--- config.mk ---
export PLATFORM = asap7
export DESIGN_NAME = dcache_burst_collect
export DESIGN_NICKNAME = d
export VERILOG_FILES = /design/src/rtl/dcache_burst_collect.sv
export SDC_FILE = /design/constraint.sdc
export NUM_CORES = 1
export LEC_CHECK = 0
export BUFFER_PORTS_ARGS = -buffer_cell BUFx2_ASAP7_75t_R
export CAP_MARGIN = 40
export CORE_MARGIN = 1
export CORE_UTILIZATION = 30
export CORNER = WC
export CTS_CLUSTER_SIZE = 8
export DETAILED_ROUTE_END_ITERATION = 10
export PLACE_DENSITY = 0.63
export REMOVE_ABC_BUFFERS = 1
export SETUP_SLACK_MARGIN = 2.0
export SYNTH_ARGS = -nofsm -noshare
export SYNTH_HDL_FRONTEND = slang
export SYNTH_SLANG_ARGS = --single-unit
--- constraint.sdc ---
# times in ps, capacitances in fF
create_clock -name clk -period 1275 [get_ports clk]
set_input_delay 255 -clock clk [delete_from_list [all_inputs] [get_ports clk]]
set_output_delay 255 -clock clk [all_outputs]
set_load 2 [all_outputs]
--- src/rtl/dcache_burst_collect.sv ---
// Burst-read collector: issues one Avalon-MM read burst of 1-3 dwords and
// packs the returned beats into a 96-bit buffer for the read-extract stage.

module dcache_burst_slot #(
    parameter int VEC_W = 32
) (
    input  logic             clk,
    input  logic             rst,
    input  logic             clr,
    input  logic             wr_en,
    input  logic [VEC_W-1:0] wdata,
    output logic [VEC_W-1:0] q
);

    always_ff @(posedge clk) begin
        if (rst || clr)
            q <= '0;
        else if (wr_en)
            q <= wdata;
    end

endmodule

module dcache_burst_collect (
    input  logic        clk,
    input  logic        rst,
    input  logic        start,
    input  logic [29:0] start_address,
    input  logic [1:0]  start_dword_length,
    output logic        busy,
    output logic        done,
    output logic [95:0] read_data,
    output logic [31:0] avm_address,
    output logic        avm_read,
    output logic [1:0]  avm_burstcount,
    output logic [3:0]  avm_byteenable,
    input  logic        avm_waitrequest,
    input  logic        avm_readdatavalid,
    input  logic [31:0] avm_readdata
);

    localparam int NUM_LANES = 3;
    localparam int VEC_W     = 32;

    typedef enum logic [1:0] {IDLE, CMD, DATA, DONE} state_t;

    typedef struct packed {
        logic [29:0] addr;
        logic [1:0]  len;
    } req_t;

    state_t state_q, state_d;
    req_t   req_q;
    logic [1:0] cnt_q;
    logic [1:0] cnt_nxt;
    logic       accept;
    logic       beat_fire;
    logic       last_beat;
    logic [NUM_LANES-1:0][VEC_W-1:0] slot_q;

    assign accept  = (state_q == IDLE) && start;
    assign cnt_nxt = cnt_q + 2'd1;

    // Beats count in CMD only on the acceptance cycle; a slave that stalls
    // the command cannot legally have returned data yet.
    assign beat_fire = avm_readdatavalid && (cnt_q < req_q.len) &&
                       ((state_q == DATA) || (state_q == CMD && !avm_waitrequest));
    assign last_beat = beat_fire && (cnt_nxt == req_q.len);

    always_ff @(posedge clk) begin
        if (rst)
            state_q <= IDLE;
        else
            state_q <= state_d;
    end

    always_comb begin
        state_d = state_q;
        case (state_q)
            IDLE: if (start) state_d = CMD;
            CMD: begin
                if (last_beat)
                    state_d = DONE;
                else if (!avm_waitrequest)
                    state_d = DATA;
            end
            DATA: if (last_beat) state_d = DONE;
            DONE: state_d = IDLE;
            default: state_d = IDLE;
        endcase
    end

    always_comb begin
        busy     = 1'b0;
        done     = 1'b0;
        avm_read = 1'b0;
        case (state_q)
            CMD: begin
                busy     = 1'b1;
                avm_read = 1'b1;
            end
            DATA: busy = 1'b1;
            DONE: begin
                busy = 1'b1;
                done = 1'b1;
            end
            default: ;
        endcase
    end

    // A length of 0 is promoted to a single-dword burst at capture time.
    always_ff @(posedge clk) begin
        if (rst) begin
            req_q <= '0;
            cnt_q <= 2'd0;
        end else if (accept) begin
            req_q.addr <= start_address;
            req_q.len  <= (start_dword_length == 2'd0) ? 2'd1 : start_dword_length;
            cnt_q      <= 2'd0;
        end else if (beat_fire) begin
            cnt_q <= cnt_nxt;
        end
    end

    genvar i;
    generate
        for (i = 0; i < NUM_LANES; i++) begin : g_slot
            dcache_burst_slot #(.VEC_W(VEC_W)) u_slot (
                .clk   (clk),
                .rst   (rst),
                .clr   (accept),
                .wr_en (beat_fire && (cnt_q == 2'(i))),
                .wdata (avm_readdata),
                .q     (slot_q[i])
            );
        end
    endgenerate

    assign read_data      = slot_q;
    assign avm_address    = {req_q.addr, 2'b00};
    assign avm_burstcount = req_q.len;
    assign avm_byteenable = 4'hF;

endmodule

==> flow_summary.ini, run 1 <==
[status]
status = complete, no violations

[hold_path]
min_path_type = flip-flop to flip-flop
holdPathStages = 2
min_to = avm_address[7]
min_from = avm_address[7]

[timing]
rsz0062_at_grt = false
finalCriticalPeriod_ps = 696
relSlewSlack = 0.134
finClkSkew_ps = 8.30
tns_ps = 0
slew_violations = 0
finalSetupViolCount = 0
max_freq_mhz = 1440
tightestPinTransition_ps = 277
min_period_over_period = 0.546
final_hold_viol_count = 0

[routing]
dr.first_iter.drc_count = 190
dr_total_vias = 5668
drc = 0
wl_m3_um = 690
avgViaCountPerCell = 6.15
wl_per_cell_um = 1.95
wl_m4_um = 284
top_layer_used = M5
wl_m2_um = 751
wirelength_um = 1800
firstDrtPassIters = 4
ant_nets = 0

[finish]
regArea_um2 = 38.5
drive_gt1_frac = 0.474
area_growth_pct = 5.26
fillCellCount = 1437
final_nets = 852
fin_util = 0.322
n_antenna_cell = 0
multi_input_area_um2 = 29.3
stdcell_area_um2 = 97.7

[power_and_ir_drop]
pwr-share-comb = 0.128
cell_internal_pwr_uw = 177
power_density_nw_per_um2 = 2370
switching_share = 0.229
vdd.ir_drop.worst_mv = 0.611
leakage_uw = 1.40
total_power_uw = 232
p_seq_frac = 0.454
p_switching_uw = 53.1
pwr-share-clk = 0.419

[synth]
syn-instance-count = 735
syn_avg_cell_area_um2 = 0.126
synth.yosys.seq_area_share = 0.415
yosysWarnings = 1
synth.distinct_cells = 27
synth-seq-cells = 132
syn_area_um2 = 92.9

[clocking]
cts_buffers = 17
htree_levels = 4
cts_tree = done
cts_setup_buffers = 0
cts-hold-fix-buffers = 0
cts.sinks = 132
clk_path_buf_depth = 2
clk_pin_slew_ps = 22
ctsResizeCount = 0
insertion_delay_ps = 121
cts_root_buf = BUFx4

[setup_path]
reg2reg_to = g_slot[0].u_slot.q[3]
crit_chain = NAND2x1 -> BUFx2 -> BUFx2
cp_slowest_cell = DFFHQNx1
r2r_setup_slack_ps = 673
crit_top_cell = BUFx2
cpPeakStageDelay_ps = 119
criticalPathCategory = flip-flop to primary output
r2r-start = state_q[1]
crit_path_end_kind = primary output
reg2reg_depth = 6
critPathLaunchType = flip-flop
crit_arrival_ps = 441
cp_data_required_time_ps = 1020
cp_max_fo = 33

[floorplan]
io_pins = 206
dieHeight_um = 19.6
die_width_um = 19.6
dieArea_um2 = 384
core-area_um2 = 303
fp-row-count = 64
start_util = 0.306

[global_route]
gr-usage-all-layers = 0.0566
grt_start_max_net_pins = 80
grt_pass1_vias = 5325
grt.overflow.total = 0
grt_pass1_wl_um = 2760

[placement]
dp_hpwl_um = 1300
port_buffers = 199
placed_area_um2 = 92.7
gp_congestion = 0.554

[flow_run]
cap_viol_max_count = 0
-- worst max-delay path by stage --
stage	startpoint	endpoint	slack, ps	cells after the start
floorplan	avm_readdatavalid	g_slot[0].u_slot.q[0]	513	4
global route	state_q[1]	busy	554	3
global placement	avm_readdatavalid	g_slot[1].u_slot.q[2]	548	7
CTS	state_q[1]	busy	573	3
finish	state_q[1]	busy	579	3
detailed placement	avm_readdatavalid	g_slot[1].u_slot.q[2]	550	7
-- layout by cell type, fill, tap and decap left out, drive strengths merged --
cell and n:
AND2 3, DFFHQN 132, OR2 1, OA211 130, OA21 1, INV 136
MAJ 1, OAI21 1, NAND2 100, AO211 1, NOR2 4, AND4 1
OR4 3, BUF 233, TIELO 2, AOI22 1, TIEHI 4, OR3 34
AND3 1, AO21 4
-- power groups by stage --
stage | Combinational, uW | Sequential, uW | Clock (uW)
2_1_floorplan | 19.2 | 108 | 0
3_3_place_gp | 29.7 | 108 | 0
3_5_place_dp | 29.7 | 108 | 0
4_1_cts | 29.8 | 105 | 99.0
5_1_grt | 31.3 | 105 | 102
6_report | 29.6 | 105 | 97.1
-- synthesized netlist by cell type, drive strengths merged --
master  number  area, um^2
OR4          3       0.306
DFFHQN     132        38.5
OR3         34        2.99
OA211      130        15.2
AND3         1       0.204
TIELO        1      0.0437
AND4         1       0.102
MAJ          1       0.131
NOR2         4       0.350
OA21         1       0.102
AOI22        1       0.146
INV        135        5.93
OR2          1      0.0875
NAND2      100        8.75
TIEHI        1      0.0437
AND2         3       0.262
AO211        1       0.233
OAI21        1       0.117
BUF        180        19.0
AO21         4       0.365
-- final cells by class --
type                       count  area share
timing repair buffer         205       0.153
tap                          128      0.0382
multi-input combinational    286       0.300
tie                            6     0.00268
inverter                     135      0.0607
clock inverter                 1    0.000746
sequential                   132       0.394
clock buffer                  28      0.0507
-- metal layers --
layer | vias to the layer above | GRT usage
M7 | - | 0
M6 | 0 | 0
M5 | 0 | 0.0187
M4 | 82 | 0.0448
M3 | 379 | 0.0892
M2 | 2907 | 0.129
M1 | 2300 | -
-- flip-flops by register name, indices dropped and copies added (netlist names) --
register	flops
g_slot.u_slot.q	96
state_q	2
avm_address	30
cnt_q	2
avm_burstcount	2
-- worst max-delay path, delay by kind of cell, from the launching register on --
family	cells	cell delay, ps
flops	1	119
simple gates	1	37
buf+inv	2	164
-- stage by stage --
stage,hold WS (ps),setup WS (ps),cells
2_1_floorplan,113,513,559
3_3_place_gp,114,548,892
3_5_place_dp,113,550,892
4_1_cts,115,573,921
5_1_grt,117,554,921
6_report,114,579,921
-- logic make-up (layout without fill, tap and decap cells) --
| logic type | count (synthesis) | after routing | share of synthesized area |
|---|---|---|---|
| buffers and inverters | 315 | 369 | 0.269 |
| AND/OR/NAND/NOR | 147 | 147 | 0.141 |
| AO/OA/AOI/OAI | 138 | 138 | 0.174 |
| flip-flops | 132 | 132 | 0.415 |
| other | 2 | 6 | 0.000942 |
| adder cells (fa/ha/maj) | 1 | 1 | 0.00141 |
Note: power is estimated with default switching activity, not from simulation.
==> run 2: changes to the inputs <==
--- a/config.mk
+++ b/config.mk
@@ -12,7 +12,7 @@
 export CORNER = WC
 export CTS_CLUSTER_SIZE = 8
 export DETAILED_ROUTE_END_ITERATION = 10
-export PLACE_DENSITY = 0.63
+export PLACE_DENSITY = 0.65
 export REMOVE_ABC_BUFFERS = 1
 export SETUP_SLACK_MARGIN = 2.0
 export SYNTH_ARGS = -nofsm -noshare
==> constraint.sdc (replaced) <==
# times in ps, capacitances in fF
create_clock -name clk -period 607 [get_ports clk]
set_input_delay 121.4 -clock clk [delete_from_list [all_inputs] [get_ports clk]]
set_output_delay 121.4 -clock clk [all_outputs]
set_load 2 [all_outputs]
==> run 2 against run 1 <==
Compared with the run above: setup slack got worse by 470 ps; critical path depth rose by 3; sequential cell count did not move; register-to-register slack got worse by 560 ps; core utilization rose by 0.55 points; non-clock buffer count rose by 5; cell area rose by 1.7%; clock-buffer cell count fell by 3; routed wire length rose by 0.33%; first-iteration DRC count fell by 23%; sequential power rose by 110%; sequential share of layout area fell by 0.66 points; critical endpoint is now g_slot[1].u_slot.q[3]; largest cell class unchanged; largest power group is now clock.
==> flow_summary.ini, run 2 (synthesized netlist as in run 1, its figures left out) <==
[setup_path]
reg2reg_depth = 6
crit_chain = INVx3 -> OR3x2 -> AO21x2 -> BUFx5 -> NAND2x1 -> OA211x2
criticalPathCategory = flip-flop to flip-flop
cp_max_fo = 65
cp_data_required_time_ps = 706
cpPeakStageDelay_ps = 122
crit_path_end_kind = flip-flop
crit_arrival_ps = 594
worst-path-stages = 6
crit_buf_inv = 2
cp_top_family = flip-flops
cp_slowest_cell = DFFHQNx1
critPathLaunchType = flip-flop

[routing]
wl_m3_um = 683
dr_total_vias = 5826
dr.first_iter.drc_count = 147
wl_m2_um = 743
drc = 0
wl_per_cell_um = 1.94
wirelength_um = 1800
firstDrtPassIters = 4
wl_m4_um = 316
ant_nets = 0
avgViaCountPerCell = 6.27

[global_route]
grt.overflow.total = 0
grt_pass1_wl_um = 2790
gr-usage-all-layers = 0.0571
grt_start_max_net_pins = 66
grt_pass1_vias = 5391

[clocking]
insertion_delay_ps = 124
cts_buffers = 17
htree_levels = 4
clk_path_buf_depth = 2
ctsResizeCount = 0
cts-hold-fix-buffers = 0
cts_root_buf = BUFx4
cts_setup_buffers = 0
clk_pin_slew_ps = 24
cts.sinks = 132
cts_tree = done

[finish]
most-common-layout-cells = BUFx2, INVx1, DFFHQNx1, OA211x2, NAND2x1
n_antenna_cell = 0
largest_reg_flops = 96
fillCellCount = 1390
drive_gt1_frac = 0.479
stdcell_area_um2 = 99.4
regMostFlops = g_slot.u_slot.q
fin_util = 0.328
mostFrequentLayoutCell = BUFx2
fin_cells = 929
area_growth_pct = 7.07
final_nets = 857

[timing]
rsz0062_at_grt = false
tightestPinTransition_ps = 270
relSlewSlack = 0.156
min_period_over_period = 0.816
final_hold_viol_count = 0
max_freq_mhz = 2020
finClkSkew_ps = 8.91
finalCriticalPeriod_ps = 495
whs_ps = 50.1
slew_violations = 0
tns_ps = 0
finalSetupViolCount = 0

[flow_run]
cap_viol_max_count = 0

[power_and_ir_drop]
leakage_uw = 1.45
vdd.ir_drop.worst_mv = 1.60
power_density_nw_per_um2 = 5200

[floorplan]
dieHeight_um = 19.6
dieArea_um2 = 384
core-area_um2 = 303
io_pins = 206
die_width_um = 19.6
start_util = 0.306
fp-row-count = 64

[status]
status = complete, no violations

[hold_path]
holdPathStages = 2
min_path_type = input port to flip-flop

[placement]
placed_area_um2 = 93.5
gp_congestion = 0.559
port_buffers = 199
dp_hpwl_um = 1300
dp_cells = 897
==> run 2: cell types whose count changed in the layout (fill, tap and decap cells not counted), sizes merged <==
cell,change
INV,+6
BUF,+2
==> run 2: per-stage QoR <==
stage | total power (uW) | worst slack [ps]
after floorplan | 266 | -43.2
after global placement | 290 | 133
after detailed placement | 289 | 128
after CTS | 522 | 134
after global routing | 531 | 101
final | 517 | 112
==> run 2: where the power goes <==
| group | switching [uW] | total (uW) | internal, uW | leakage [uW] |
|---|---|---|---|---|
| clock | 85.7 | 235 | 149 | 0.121 |
| combinational | 32.5 | 62.3 | 28.8 | 0.984 |
| sequential | 4.32 | 220 | 216 | 0.341 |
| total | 123 | 517 | 393 | 1.45 |
==> run 2: routing by layer <==
metal / part of all wire / vias up / global-route usage
M1: - / 2313 / -
M2: 0.41 / 2986 / 0.130
M3: 0.38 / 445 / 0.0879
M4: 0.18 / 82 / 0.0509
M5: 0.034 / 0 / 0.0174
M6: 0 / 0 / 0
M7: 0 / - / 0
==> run 2: worst paths after layout <==
kind                                        from                     end  slack, ps
worst max-delay path                  state_q[1]   g_slot[1].u_slot.q[3]        112
worst min-delay path            avm_readdata[12]  g_slot[2].u_slot.q[12]         50
worst max register to register        state_q[1]   g_slot[1].u_slot.q[3]        112
worst min register to register   avm_address[23]         avm_address[23]        114
==> run 2: final cells by class <==
| type | count | area [um^2] | area share |
|---|---|---|---|
| clock buffers | 25 | 5.31 | 0.0534 |
| clock inverters | 7 | 0.627 | 0.00631 |
| inverters | 135 | 5.93 | 0.0597 |
| multi-input cells | 286 | 29.3 | 0.295 |
| flip-flops and latches | 132 | 38.5 | 0.387 |
| well taps | 128 | 3.73 | 0.0375 |
| tie cells | 6 | 0.262 | 0.00264 |
| repair buffers | 210 | 15.7 | 0.158 |
==> run 3: changes to the inputs <==
--- a/config.mk
+++ b/config.mk
@@ -5,6 +5,7 @@
 export SDC_FILE = /design/constraint.sdc
 export NUM_CORES = 1
 export LEC_CHECK = 0
+export ABC_AREA = 1
 export BUFFER_PORTS_ARGS = -buffer_cell BUFx2_ASAP7_75t_R
 export CAP_MARGIN = 40
 export CORE_MARGIN = 1
==> constraint.sdc (replaced) <==
# times in ps, capacitances in fF
create_clock -name clk -period 411 [get_ports clk]
set_input_delay 82.2 -clock clk [delete_from_list [all_inputs] [get_ports clk]]
set_output_delay 82.2 -clock clk [all_outputs]
set_load 2 [all_outputs]
==> run 3 against run 2 <==
Compared with the run above: setup slack worse by 100 ps; clock-buffer cell count is 1 lower; combinational power is 110% higher; via count is 13% higher; sequential power is 47% higher; clock skew is 1.9 ps lower; core utilization is 7.8 points higher; routed wire length is 11% higher; first-iteration DRC count is 48% lower; clock power is 48% higher; global-route usage is 1.0 points higher; critical path type is now flip-flop to primary output; largest power group unchanged.
==> flow_summary.ini, run 3 <==
[floorplan]
dieHeight_um = 19.0
fp-row-count = 62
start_util = 0.305
dieArea_um2 = 360
core-area_um2 = 283
io_pins = 206
die_width_um = 19.0

[timing]
min_period_over_period = 0.976
final_hold_viol_count = 0
finClkSkew_ps = 7.02
slew_violations = 0
relSlewSlack = 0.435
finalCriticalPeriod_ps = 401
finalSetupViolCount = 0
rsz0062_at_grt = true
max_freq_mhz = 2490
tightestPinTransition_ps = 181
whs_ps = 6.50

[finish]
stdcell_area_um2 = 115
final_nets = 1040
n_antenna_cell = 0
drive_gt1_frac = 0.489
most-common-layout-cells = BUFx2, INVx1, DFFHQNx1, OA21x2, AOI21x1
fin_util = 0.406
largest_reg_flops = 96
area_growth_pct = 33.1
fin_cells = 1107
mostFrequentLayoutCell = BUFx2
regMostFlops = g_slot.u_slot.q

[routing]
wirelength_um = 1990
wl_per_cell_um = 1.80
dr.first_iter.drc_count = 76
avgViaCountPerCell = 5.93
drc = 0
firstDrtPassIters = 3
dr_total_vias = 6560
ant_nets = 0

[synth]
syn_area_um2 = 86.3
yosysTopAreaCell = DFFHQNx1
async_flop_share = 0
yosysTopAreaCellShare = 0.446
synth_ff_type = DFFHQNx1
synth.distinct_cells = 29
synth-seq-cells = 132
syn_avg_cell_area_um2 = 0.124
yosysWarnings = 1
syn-instance-count = 699
synth_most_common_cell = INVx1
synth_area_leaders = DFFHQNx1, OA21x2, AOI21x1
synth.yosys.seq_area_share = 0.446
synth_common_cells = INVx1, DFFHQNx1, OA21x2

[placement]
dp_cells = 1003
dp_hpwl_um = 1470
gp_congestion = 0.553
placed_area_um2 = 103
port_buffers = 199

[setup_path]
criticalPathCategory = flip-flop to primary output
reg2reg_depth = 7
r2r_setup_slack_ps = 13
cp_max_fo = 3
critPathLaunchType = flip-flop
crit_arrival_ps = 319
crit_path_end_kind = primary output
cp_data_required_time_ps = 329

[clocking]
htree_levels = 4
clk_path_buf_depth = 2
cts_tree = done
cts_root_buf = BUFx4
insertion_delay_ps = 121
cts.sinks = 132
cts_buffers = 17
clk_pin_slew_ps = 23

[global_route]
grt_pass1_wl_um = 3130
grt.overflow.total = 0
grt_start_max_net_pins = 33
grt_pass1_vias = 6277
gr-usage-all-layers = 0.0672

[hold_path]
holdPathStages = 2
min_path_type = input port to flip-flop

[power_and_ir_drop]
vdd.ir_drop.worst_mv = 2.26
leakage_uw = 1.65
power_density_nw_per_um2 = 6960

[flow_run]
cap_viol_max_count = 0

[status]
status = complete, no violations
-- run 3: layout make-up --
cell class                      count  area, um^2
Sequential cell                   132        38.5
Tap cell                          124        3.62
Clock buffer                       24        5.32
Multi-Input combinational cell    335        35.3
Clock inverter                      7       0.612
Inverter                          175        7.83
Tie cell                            6       0.262
Fill cell                        1414         168
Timing Repair Buffer              304        23.5
-- run 3: final timing paths --
| kind | from | end |
|---|---|---|
| worst min register to register | g_slot[2].u_slot.q[28] | g_slot[2].u_slot.q[28] |
| worst min-delay path | avm_readdata[31] | g_slot[1].u_slot.q[31] |
| worst max-delay path | state_q[0] | done |
| worst max register to register | state_q[0] | g_slot[0].u_slot.q[17] |
-- run 3: routing by layer --
layer	vias up	track usage	wire length, um
M2	3365	0.154	838
M7	-	0	0
M5	0	0.0210	66
M1	2717	-	-
M4	89	0.0418	244
M6	0	0	0
M3	389	0.116	845
-- run 3: worst max-delay path, cell delays in order, from the launching register on --
cell and delay [ps]:
DFFHQNx1 100, BUFx2 45, NOR2x1 18, BUFx2 34
-- run 3: repair_timing --
item,in CTS,in global routing
pin swaps,0,1
hold buffers,59,4
hold endpoints to repair,82,8
resized for setup,0,10
setup buffers,3,7
setup endpoints to repair,8,68
-- run 3: report_power, final --
| part | switching (uW) | internal (uW) |
|---|---|---|
| clock | 127 | 221 |
| combinational | 67.6 | 59.2 |
| sequential | 5.14 | 318 |
| total | 200 | 598 |
-- run 3: kinds of logic (layout without fill, tap and decap cells) --
| family | Yosys count | count (layout) | share of synthesized area |
|---|---|---|---|
| other cells | 2 | 6 | 0.00101 |
| flops | 132 | 132 | 0.446 |
| xor+xnor | 3 | 3 | 0.00557 |
| compound gates | 267 | 267 | 0.330 |
| simple gates | 65 | 65 | 0.0716 |
| buf+inv | 230 | 510 | 0.146 |
-- run 3: stage by stage --
| step | setup slack [ps] | power, uW | setup TNS [ps] |
|---|---|---|---|
| after floorplan | -348 | 407 | -35064 |
| after global placement | 5.19 | 449 | 0 |
| after detailed placement | -0.218 | 449 | -0.218 |
| after CTS | 3.15 | 800 | 0 |
| after global routing | -6.47 | 822 | -20.5 |
| final | 9.86 | 800 | 0 |
